**src/rtl/lsu_pkg.sv**
```systemverilog
// Shared definitions for the load/store unit: RV32I width codes
// and the FSM state encoding.
package lsu_pkg;

  localparam logic [2:0] F3_B  = 3'b000;
  localparam logic [2:0] F3_H  = 3'b001;
  localparam logic [2:0] F3_W  = 3'b010;
  localparam logic [2:0] F3_BU = 3'b100;
  localparam logic [2:0] F3_HU = 3'b101;

  typedef enum logic [1:0] {
    ST_IDLE  = 2'd0,
    ST_READ  = 2'd1,
    ST_WRITE = 2'd2,
    ST_RESP  = 2'd3
  } lsu_state_e;

  function automatic logic f3_known(input logic [2:0] f3);
    logic ok;
    ok = 1'b0;
    case (f3)
      F3_B, F3_H, F3_W, F3_BU, F3_HU: ok = 1'b1;
      default: ok = 1'b0;
    endcase
    return ok;
  endfunction

endpackage

```
**src/rtl/lsu_lane_align.sv**
```systemverilog
// Byte/half lane handling: load extract + extend, store merge into
// the word read back from memory.
module lsu_lane_align
  import lsu_pkg::*;
(
  input  logic [2:0]  funct3_i,
  input  logic [1:0]  off_i,
  input  logic [31:0] rword_i,
  input  logic [31:0] wdata_i,
  output logic [31:0] load_o,
  output logic [31:0] store_o
);

  logic [7:0]  byte_v;
  logic [15:0] half_v;

  // Halfwords only look at off_i[1]; odd offsets are either
  // trapped upstream or silently rounded down.
  always_comb begin
    byte_v  = rword_i[{off_i, 3'b000} +: 8];
    half_v  = off_i[1] ? rword_i[31:16] : rword_i[15:0];
    load_o  = rword_i;
    store_o = rword_i;
    case (funct3_i)
      F3_B:    load_o = {{24{byte_v[7]}}, byte_v};
      F3_BU:   load_o = {24'h0, byte_v};
      F3_H:    load_o = {{16{half_v[15]}}, half_v};
      F3_HU:   load_o = {16'h0, half_v};
      default: load_o = rword_i;
    endcase
    case (funct3_i)
      F3_B: store_o[{off_i, 3'b000} +: 8] = wdata_i[7:0];
      F3_H: begin
        if (off_i[1]) store_o[31:16] = wdata_i[15:0];
        else          store_o[15:0]  = wdata_i[15:0];
      end
      default: store_o = wdata_i;
    endcase
  end

endmodule

```
**src/rtl/load_store_unit.sv**
```systemverilog
// RV32I load/store unit with read-modify-write sub-word stores.
// Define LSU_MISALIGN_TRAP_EN to trap misaligned H/W accesses.
module load_store_unit
  import lsu_pkg::*;
#(
  parameter int ADDR_WIDTH = 32
) (
  input  logic                  clock,
  input  logic                  reset_n,
  input  logic                  req_valid,
  output logic                  req_ready,
  input  logic                  req_write,
  input  logic [2:0]            req_funct3,
  input  logic [ADDR_WIDTH-1:0] req_addr,
  input  logic [31:0]           req_wdata,
  output logic                  resp_valid,
  output logic [31:0]           resp_rdata,
  output logic                  resp_err,
  output logic [ADDR_WIDTH-1:0] address,
  output logic [31:0]           writeData,
  output logic                  writeEnable,
  output logic                  readEnable,
  input  logic [31:0]           readData
);

  lsu_state_e state_q, state_d;

  logic [2:0]            f3_q;
  logic [ADDR_WIDTH-1:0] addr_q;
  logic [31:0]           wdata_q;
  logic                  write_q;
  logic                  err_q;
  logic [31:0]           word_q;

  logic        hs;
  logic        req_err;
  logic [31:0] load_v;
  logic [31:0] store_v;

  assign hs = req_valid & req_ready;

  always_comb begin
    req_err = ~f3_known(req_funct3);
    if (req_write && req_funct3[2]) req_err = 1'b1;
`ifdef LSU_MISALIGN_TRAP_EN
    if (req_funct3[1:0] == 2'b01 && req_addr[0])
      req_err = 1'b1;
    if (req_funct3 == F3_W && req_addr[1:0] != 2'b00)
      req_err = 1'b1;
`endif
  end

  always_ff @(posedge clock or negedge reset_n) begin
    if (!reset_n) state_q <= ST_IDLE;
    else          state_q <= state_d;
  end

  always_comb begin
    state_d = state_q;
    unique case (state_q)
      ST_IDLE: begin
        if (hs) begin
          if (req_err)
            state_d = ST_RESP;
          else if (req_write && req_funct3 == F3_W)
            state_d = ST_WRITE;
          else
            state_d = ST_READ;
        end
      end
      ST_READ:  state_d = write_q ? ST_WRITE : ST_RESP;
      ST_WRITE: state_d = ST_RESP;
      ST_RESP:  state_d = ST_IDLE;
    endcase
  end

  always_ff @(posedge clock or negedge reset_n) begin
    if (!reset_n) begin
      f3_q    <= '0;
      addr_q  <= '0;
      wdata_q <= '0;
      write_q <= 1'b0;
      err_q   <= 1'b0;
      word_q  <= '0;
    end else begin
      if (hs) begin
        f3_q    <= req_funct3;
        addr_q  <= req_addr;
        wdata_q <= req_wdata;
        write_q <= req_write;
        err_q   <= req_err;
      end
      if (state_q == ST_READ) word_q <= readData;
    end
  end

  lsu_lane_align u_align (
    .funct3_i (f3_q),
    .off_i    (addr_q[1:0]),
    .rword_i  (word_q),
    .wdata_i  (wdata_q),
    .load_o   (load_v),
    .store_o  (store_v)
  );

  always_comb begin
    req_ready   = reset_n && state_q == ST_IDLE;
    readEnable  = state_q == ST_READ;
    writeEnable = state_q == ST_WRITE;
    resp_valid  = state_q == ST_RESP;
    resp_err    = resp_valid && err_q;
    address     = {addr_q[ADDR_WIDTH-1:2], 2'b00};
    writeData   = writeEnable ? store_v : 32'h0;
    resp_rdata  = 32'h0;
    if (resp_valid && !err_q && !write_q)
      resp_rdata = load_v;
  end

endmodule

```
**config.mk**
```make
export PLATFORM = asap7
export DESIGN_NAME = load_store_unit
export DESIGN_NICKNAME = d
export VERILOG_FILES = /design/src/rtl/lsu_pkg.sv /design/src/rtl/lsu_lane_align.sv /design/src/rtl/load_store_unit.sv
export SDC_FILE = /design/constraint.sdc
export NUM_CORES = 1
export LEC_CHECK = 0
export BUFFER_PORTS_ARGS = -buffer_cell BUFx4_ASAP7_75t_R
export CORE_ASPECT_RATIO = 1.2
export CORE_MARGIN = 1
export CORE_UTILIZATION = 50
export CORNER = TC
export CTS_CLUSTER_DIAMETER = 15
export CTS_CLUSTER_SIZE = 14
export DETAILED_ROUTE_END_ITERATION = 7
export PLACE_DENSITY = 0.83
export SLEW_MARGIN = 20
export SYNTH_ARGS = -nofsm -noshare
export SYNTH_HDL_FRONTEND = slang
export SYNTH_SLANG_ARGS = --single-unit
```
**constraint.sdc**
```tcl
# times in ps, capacitances in fF
create_clock -name clock -period 740 [get_ports clock]
set_input_delay 111 -clock clock [delete_from_list [all_inputs] [get_ports clock]]
set_output_delay 111 -clock clock [all_outputs]
set_load 3 [all_outputs]
```
==> results.cfg, run 1 <==
[finish]
stdcell_area_um2 = 120
layout-drive-gt1-share_pct = 38.4
areaGrowthSynthToFinish_pct = 23.0
fillCellCount = 1028
nets = 1047
n_antenna_cell = 0
multi_input_area_um2 = 47.6
seqCellArea_um2 = 39.0

[timing]
hold_viol_final = 0
fin_setup_tns_ps = 0
setup_viol = 0
max_freq_mhz = 1640
rsz0062_at_grt = no
timing_worst_slew_pin_value_ps = 228
fin_crit_ps = 611
drv_slew = 0
maxSlewHeadroom_pct = 28.7
finalClockSkew_ps = 4.08
setup_ws_ps = 129
period_share_pct = 82.6
hold_ws_ps = 46.6

[logic_synthesis]
synthFlopType = DFFASRHQNx1
synth_area_leaders = DFFASRHQNx1, AO21x1, NOR2x1
yosys_register_bits = 103
yosysUniqueCellTypes = 36
synth_area_um2 = 97.4
synth.cells.most_frequent = AO21x1, DFFASRHQNx1, NOR2x1
syn_area_per_cell_um2 = 0.135
synthMostInstantiatedCell = AO21x1
ys_seq_area_share_pct = 40.1
synth_area_leader_cell = DFFASRHQNx1
async_flop_share_pct = 100
synth.top_cell.area_share_pct = 40.1
synth_warnings = 1
netlist_instances = 721

[place]
pre_cts_slack_ps = 213
dp_hpwl_um = 1870
gp_congestion = 0.603
postPlaceCellArea_um2 = 118
port_buffers = 201

[critical_path]
critPathRequiredTime_ps = 629
cp-start-kind = register
arrival_ps = 500
path_max_fanout = 45
setup.worst_path.end_class = output port
worstSetupPathType = register to output port

[global_route]
grt_pass1_vias = 6957
overflow = 0
grt_pass1_wl_um = 3710
grt.total_usage_pct = 11.7
grt_max_degree = 104

[routing]
drtIter0Drc = 280
dr.pass1.iters = 4
finalWirelength_um = 2450
postRouteAntennaNets = 0
vias = 7533
drc = 0
vias_per_cell = 7.11
wl_per_cell_um = 2.31

[cts]
htree_num_levels = 3
worstSkewPairLatency_ps = 68
cts_num_sinks = 103
cts_buffer_depth = 2
post-cts-setup-buffers = 0
clkTransAtPathRegs_ps = 31
cts_root_buf = BUFx4
cts_buffers = 9
cts-hold-fix-buffers = 0
cts_tree = done
cts_resized = 0

[floorplanning]
rows = 56
die_area_um2 = 255
die-width_um = 14.7
boundaryPins = 204
fp.dieH_um = 17.3
coreArea_um2 = 192
initial_core_util_pct = 50.8

[min_path]
hold_path.class = input port to async pin

[power_and_ir_drop]
peakVddDrop_mv = 2.34
p_leak_nw = 91.4
p_per_area_nw_per_um2 = 9320

[job]
drv_cap = 0

[status]
status = completed
## cell type report
cell class | instances | share of cell area (%)
Inverter | 60 | 2.21
Sequential cell | 103 | 32.6
Clock buffer | 10 | 0.937
Tap cell | 112 | 2.73
Multi-Input combinational cell | 459 | 39.8
Tie cell | 105 | 3.83
Clock inverter | 5 | 0.426
Timing Repair Buffer | 206 | 17.5
## flip-flops by register name, indices dropped and copies added, names as in the netlist
register / cells
write_q: 1
wdata_q: 32
f3_q: 3
err_q: 1
state_q: 2
addr_q: 32
word_q: 32
## final timing paths
path / from / end / slack (ps) / depth (start not counted)
setup / recovery: f3_q[1] / resp_rdata[19] / 129 / 4
hold / removal: reset_n / addr_q[3] / 47 / 1
setup reg to reg: state_q[1] / state_q[1] / 386 / 4
hold reg to reg: addr_q[7] / addr_q[7] / 68 / 2
max in group asynchronous: reset_n / wdata_q[5] / 541 / 2
min in group clock: readData[18] / word_q[18] / 63 / 2
## power breakdown
| group | leakage [nW] | total, mW | switching, mW | internal (mW) |
|---|---|---|---|---|
| combinational | 71.9 | 0.636 | 0.327 | 0.308 |
| sequential | 17.5 | 0.390 | 0.115 | 0.275 |
| clock | 2.02 | 0.0907 | 0.0588 | 0.0319 |
| total | 91.4 | 1.12 | 0.501 | 0.615 |
## metrics by stage
step / std cells / power (mW) / utilization (%)
global placement: 1045 / 1.02 / 61.6
floorplan: 824 / 0.908 / -
global route: 1060 / 1.15 / 62.5
detailed placement: 1045 / 1.03 / 61.6
CTS: 1060 / 1.11 / 62.5
finish: 1060 / 1.12 / 62.5
## metal layers
layer / routed length (um) / track usage [%] / vias up
M3: 1220 / 23.7 / 646
M5: 152 / 4.87 / 0
M7: 0 / 0 / -
M4: 338 / 5.24 / 127
M2: 733 / 23.6 / 3966
M6: 0 / 0 / 0
M1: - / - / 2794
## cells in the final DEF, fill, tap and decap left out, types with 11 or more instances in the layout
cell type / Yosys / routed
OAI22x1: 11 / 11
AOI211x1: 15 / 15
DFFASRHQNx1: 103 / 103
BUFx4: 0 / 210
TIEHIx1: 1 / 103
AOI21x1: 21 / 21
AND3x1: 18 / 18
OA31x2: 14 / 14
OA21x2: 42 / 42
AO21x1: 114 / 114
NOR2x1: 88 / 88
AND2x2: 53 / 53
OR3x1: 14 / 14
INVx1: 58 / 58
AO32x1: 17 / 17
## logic make-up after synthesis
kind of cell	Yosys count	synth area share [%]
AO/OA/AOI/OAI	258	30.5
other	2	0.0898
flip-flops	103	40.1
AND/OR/NAND/NOR	201	18.5
buffers and inverters	157	10.9
## worst max-delay path: stages, from the launching register on
cell and delay (ps):
DFFASRHQNx1 137, AND2x2 104, OA211x2 114, OA21x2 38
BUFx4 29
Power figures use the tool's default switching activity.
==> run 2, diff against run 1 <==
--- a/config.mk
+++ b/config.mk
@@ -5,6 +5,7 @@
 export SDC_FILE = /design/constraint.sdc
 export NUM_CORES = 1
 export LEC_CHECK = 0
+export ABC_AREA = 1
 export BUFFER_PORTS_ARGS = -buffer_cell BUFx4_ASAP7_75t_R
 export CORE_ASPECT_RATIO = 1.2
 export CORE_MARGIN = 1
@@ -13,7 +14,7 @@
 export CTS_CLUSTER_DIAMETER = 15
 export CTS_CLUSTER_SIZE = 14
 export DETAILED_ROUTE_END_ITERATION = 7
-export PLACE_DENSITY = 0.83
+export PLACE_DENSITY = 0.82
 export SLEW_MARGIN = 20
 export SYNTH_ARGS = -nofsm -noshare
 export SYNTH_HDL_FRONTEND = slang
==> constraint.sdc (replaced) <==
# times in ps, capacitances in fF
create_clock -name clock -period 595 [get_ports clock]
set_input_delay 89.25 -clock clock [delete_from_list [all_inputs] [get_ports clock]]
set_output_delay 89.25 -clock clock [all_outputs]
set_load 3 [all_outputs]
==> run 2 against run 1 <==
Register-to-register slack got worse by 89 ps; area after synthesis up 7.4%; non-clock buffer count rose by 9; clock skew rose by 0.24 ps; core utilization grew 0.27 points; via count rose by 12%; sequential share of layout area fell by 2.4 points; clock power is 30% higher; hold slack worse by 19 ps; sequential power is 16% higher; combinational power up 50%.
==> results.cfg, run 2 <==
[logic_synthesis]
synth.cells.most_frequent = AO21x1, DFFASRHQNx1, INVx1
ys_seq_area_share_pct = 37.3
yosysUniqueCellTypes = 24
yosys_register_bits = 103
netlist_instances = 850
synthMostInstantiatedCell = AO21x1
synth_area_leaders = DFFASRHQNx1, AO21x1, AOI21x1
async_flop_share_pct = 100
synth_area_um2 = 105
synth_warnings = 1
syn_area_per_cell_um2 = 0.123
synth_area_leader_cell = DFFASRHQNx1
synth.top_cell.area_share_pct = 37.3
synthFlopType = DFFASRHQNx1

[critical_path]
arrival_ps = 449
worstSetupPathType = register to output port
ff2ff_path_depth = 5
cp-start-kind = register
critPathRequiredTime_ps = 506
setup.worst_path.end_class = output port
path_max_fanout = 16

[cts]
cts_buffer_depth = 2
cts_resized = 0
cts_root_buf = BUFx4
cts_num_sinks = 103
cts_tree = done
clkTransAtPathRegs_ps = 34
htree_num_levels = 3
cts_buffers = 9
cts-hold-fix-buffers = 0
worstSkewPairLatency_ps = 68
post-cts-setup-buffers = 0

[place]
dp_hpwl_um = 2120
gp_congestion = 0.595
pre_cts_slack_ps = 140
postPlaceCellArea_um2 = 127
port_buffers = 201
dp_cells = 1189

[job]
drv_cap = 0

[timing]
fin_setup_tns_ps = 0
timing_worst_slew_pin_value_ps = 207
period_share_pct = 90.4
max_freq_mhz = 1860
setup_viol = 0
setup_ws_ps = 57.0
hold_viol_final = 0
finalClockSkew_ps = 4.32
maxSlewHeadroom_pct = 35.3
drv_slew = 0
fin_crit_ps = 538
rsz0062_at_grt = no

[finish]
final_common_cell = BUFx4
largestRegisters = addr_q (32), wdata_q (32), word_q (32)
layout-drive-gt1-share_pct = 24.6
final_cell_mix = BUFx4, AO21x1, DFFASRHQNx1, TIEHIx1, INVx1
nets = 1187
layoutNonFillerInstCount = 1205
n_antenna_cell = 0
areaGrowthSynthToFinish_pct = 23.7
stdcell_area_um2 = 129

[global_route]
grt_pass1_vias = 7811
grt_max_degree = 66
overflow = 0
grt.total_usage_pct = 12.3
grt_pass1_wl_um = 4180

[floorplanning]
die-width_um = 15.2
initial_core_util_pct = 50.7
rows = 58
die_area_um2 = 271
boundaryPins = 204
fp.dieH_um = 17.8
coreArea_um2 = 206

[routing]
wl_per_cell_um = 2.26
dr.pass1.iters = 4
postRouteAntennaNets = 0
wl_m2_um = 819
drc = 0
vias = 8420
wl_m3_um = 1380
dr_wl_m4_um = 353
finalWirelength_um = 2720
drtIter0Drc = 267
vias_per_cell = 6.99

[status]
status = completed

[min_path]
hold_path.class = input port to async pin

[power_and_ir_drop]
power_mw = 1.53
p_leak_nw = 95.7
peakVddDrop_mv = 2.99
p_per_area_nw_per_um2 = 11800
run 2: changes by cell type after synthesis, sizes merged, moves of 16 or more:
cell	previous run	this run
NAND2	8	79
INV	60	105
AND2	53	8
OA21	42	21
AO21	114	134
AOI22	0	29
AOI21	21	74
OAI21	1	17
AO32	17	0
AND3	18	68
run 2: power by group:
group          internal [mW]  switching [mW]  leakage, nW
Combinational          0.391           0.565         75.8
Clock                 0.0410          0.0772         2.13
Sequential             0.339           0.115         17.7
Total                  0.771           0.756         95.7
run 2: worst paths after layout:
kind	startpoint	endpoint	slack, ps
worst min register to register	addr_q[22]	addr_q[22]	68
min in group clock	readData[13]	word_q[13]	42
worst min-delay path	reset_n	wdata_q[22]	27
max in group asynchronous	reset_n	word_q[25]	395
worst max-delay path	f3_q[1]	resp_rdata[18]	57
worst max register to register	state_q[0]	wdata_q[17]	297
run 2: kinds of logic (layout without fill, tap and decap cells):
kind of cell / Yosys count / after routing / synth area share [%]
compound gates: 289 / 289 / 29.4
flops: 103 / 103 / 37.3
buf+inv: 200 / 336 / 11.3
simple gates: 256 / 256 / 22.0
other cells: 2 / 105 / 0.0836
run 2: per-layer routing:
layer	vias to the layer above	share of wire [%]	global-route usage, %
M1	3127	-	-
M2	4450	30	25.1
M3	695	51	25.3
M4	148	13	5.13
M5	0	6.0	4.63
M6	0	0	0
M7	-	0	0
run 2: metrics by stage:
step                      hold slack, ps  util, %
after floorplan                     68.1        -
after CTS                           32.6     62.7
after global placement              69.7     61.7
after global routing                29.2     62.7
after detailed placement            69.8     61.7
final                               27.2     62.7
run 2: cell type report:
class | count | area (um2)
fill | 1142 | 76.9
sequential | 103 | 39.0
multi-input combinational | 545 | 53.8
clock buffer | 10 | 1.12
timing repair buffer | 215 | 21.8
tap | 116 | 3.38
inverter | 105 | 4.71
tie | 105 | 4.59
clock inverter | 6 | 1.04
run 2: critical path: stages, from the launching register on:
cell and delay, ps:
DFFASRHQNx1 83, NAND2x2 60, NOR2x1 72, AOI21x1 102, AOI21x1 23, BUFx4 36
==> run 3, diff against run 2 <==
--- a/config.mk
+++ b/config.mk
@@ -14,7 +14,7 @@
 export CTS_CLUSTER_DIAMETER = 15
 export CTS_CLUSTER_SIZE = 14
 export DETAILED_ROUTE_END_ITERATION = 7
-export PLACE_DENSITY = 0.82
+export PLACE_DENSITY = 0.85
 export SLEW_MARGIN = 20
 export SYNTH_ARGS = -nofsm -noshare
 export SYNTH_HDL_FRONTEND = slang
==> constraint.sdc (replaced) <==
# times in ps, capacitances in fF
create_clock -name clock -period 450 [get_ports clock]
set_input_delay 67.5 -clock clock [delete_from_list [all_inputs] [get_ports clock]]
set_output_delay 67.5 -clock clock [all_outputs]
set_load 3 [all_outputs]
==> run 3 against run 2 <==
Flip-flop and latch count did not move; register-to-register slack got worse by 160 ps; clock skew is 0.90 ps higher; critical path type unchanged; power rose by 35%; non-clock buffer count rose by 19; first-iteration DRC count is 21% lower; largest power group unchanged; combinational power is 36% higher; clock-buffer cell count did not move; die area unchanged.
==> results.cfg, run 3 (same netlist as run 2, synthesis figures left out) <==
[status]
status = completed

[finish]
fillCellCount = 1099
n_antenna_cell = 0
largestRegisters = addr_q (32), wdata_q (32), word_q (32)
final_util_pct = 63.9
layout-drive-gt1-share_pct = 26.2
layoutNonFillerInstCount = 1224
areaGrowthSynthToFinish_pct = 26.0
nets = 1206
final_cell_mix = BUFx4, AO21x1, DFFASRHQNx1, TIEHIx1, INVx1
final_common_cell = BUFx4

[timing]
timing_worst_slew_pin_value_ps = 171
maxSlewHeadroom_pct = 46.5
hold_ws_ps = 13.4
hold_viol_final = 0
period_share_pct = 96.6
finalClockSkew_ps = 5.22
fin_crit_ps = 435
setup_ws_ps = 15.1
max_freq_mhz = 2300
fin_setup_tns_ps = 0
drv_slew = 0
setup_viol = 0

[floorplanning]
coreArea_um2 = 206
die-width_um = 15.2
die_area_um2 = 271
boundaryPins = 204
fp.dieH_um = 17.8
rows = 58
initial_core_util_pct = 50.7

[routing]
finalWirelength_um = 2650
drc = 0
postRouteAntennaNets = 0
vias = 8425
drtIter0Drc = 211
vias_per_cell = 6.88
wl_per_cell_um = 2.17
dr.pass1.iters = 4

[global_route]
overflow = 0
grt_pass1_wl_um = 4010
grt.total_usage_pct = 11.7
grt_pass1_vias = 7789
grt_max_degree = 76

[power_and_ir_drop]
peakVddDrop_mv = 4.54
p_per_area_nw_per_um2 = 15600
p_leak_nw = 99.9

[cts]
cts_buffers = 9
cts_tree = done
worstSkewPairLatency_ps = 70
clkTransAtPathRegs_ps = 33
cts_root_buf = BUFx4
htree_num_levels = 3
cts_num_sinks = 103
cts_buffer_depth = 2

[critical_path]
path_max_fanout = 16
worstSetupPathType = register to output port
arrival_ps = 367
setup.worst_path.end_class = output port
critPathRequiredTime_ps = 383
cp-start-kind = register
rrSetupSlack_ps = 133

[place]
pre_cts_slack_ps = 47.7
dp_hpwl_um = 2080
gp_congestion = 0.570
port_buffers = 201
dp_cells = 1197

[min_path]
hold_path.class = input port to async pin

[job]
drv_cap = 0
run 3: cell types whose count changed in the layout (fill, tap and decap cells not counted), moves of 2 or more:
| cell | previous run | this run |
|---|---|---|
| INVx8 | 0 | 2 |
| INVx4 | 5 | 2 |
| BUFx3 | 13 | 24 |
| BUFx6f | 1 | 5 |
| BUFx16f | 0 | 2 |
| INVx2 | 2 | 5 |
| INVx1 | 101 | 98 |
| INVx5 | 1 | 3 |
run 3: what timing repair did:
item | CTS | global route
setup buffers | 2 | 6
hold buffers | 0 | 1
setup endpoints to repair | 36 | 21
hold endpoints to repair | 0 | 2
gates resized for setup | 2 | 1
run 3: per-stage QoR:
step | cell area (um2) | total power [mW]
CTS | 131 | 2.04
detailed placement | 128 | 1.88
global placement | 128 | 1.87
floorplan | 109 | 1.61
finish | 132 | 2.06
global route | 132 | 2.12
run 3: final timing paths:
| path | startpoint | endpoint | cells past startpoint |
|---|---|---|---|
| worst max-delay path | addr_q[0] | writeData[12] | 8 |
| worst min-delay path | reset_n | addr_q[28] | 2 |
| worst max register to register | state_q[1] | addr_q[1] | 4 |
| worst min register to register | write_q | state_q[0] | 2 |
| max in group asynchronous | reset_n | wdata_q[6] | 5 |
| min in group clock | readData[7] | word_q[7] | 2 |
run 3: final cells by class:
class                           count  area [um2]  share of cell area [%]
Multi-Input combinational cell    545        53.8                    40.8
Sequential cell                   103        39.0                    29.6
Timing Repair Buffer              234        24.3                    18.4
Inverter                          105        4.75                    3.61
Tie cell                          105        4.59                    3.48
Tap cell                          116        3.38                    2.57
Clock buffer                       10        1.09                   0.829
Clock inverter                      6       0.948                   0.719
run 3: layer usage:
| layer | GRT usage (%) | up-vias | routed length [um] |
|---|---|---|---|
| M7 | 0 | - | 0 |
| M6 | 0 | 0 | 0 |
| M5 | 4.53 | 2 | 148 |
| M4 | 4.60 | 138 | 338 |
| M3 | 24.1 | 652 | 1330 |
| M2 | 24.4 | 4468 | 834 |
| M1 | - | 3165 | - |
run 3: report_power, final:
part | internal [mW] | switching [mW] | leakage (nW)
clock | 0.0545 | 0.106 | 2.28
sequential | 0.448 | 0.145 | 17.7
combinational | 0.545 | 0.756 | 79.9
total | 1.05 | 1.01 | 99.9
run 3: critical path: stages, from the launching register on:
cell and delay (ps):
DFFASRHQNx1 86, INVx4 18, BUFx3 36, NAND2x1 23
INVx1 45, NAND2x1 17, AO21x1 27, AOI21x1 12
BUFx4 32
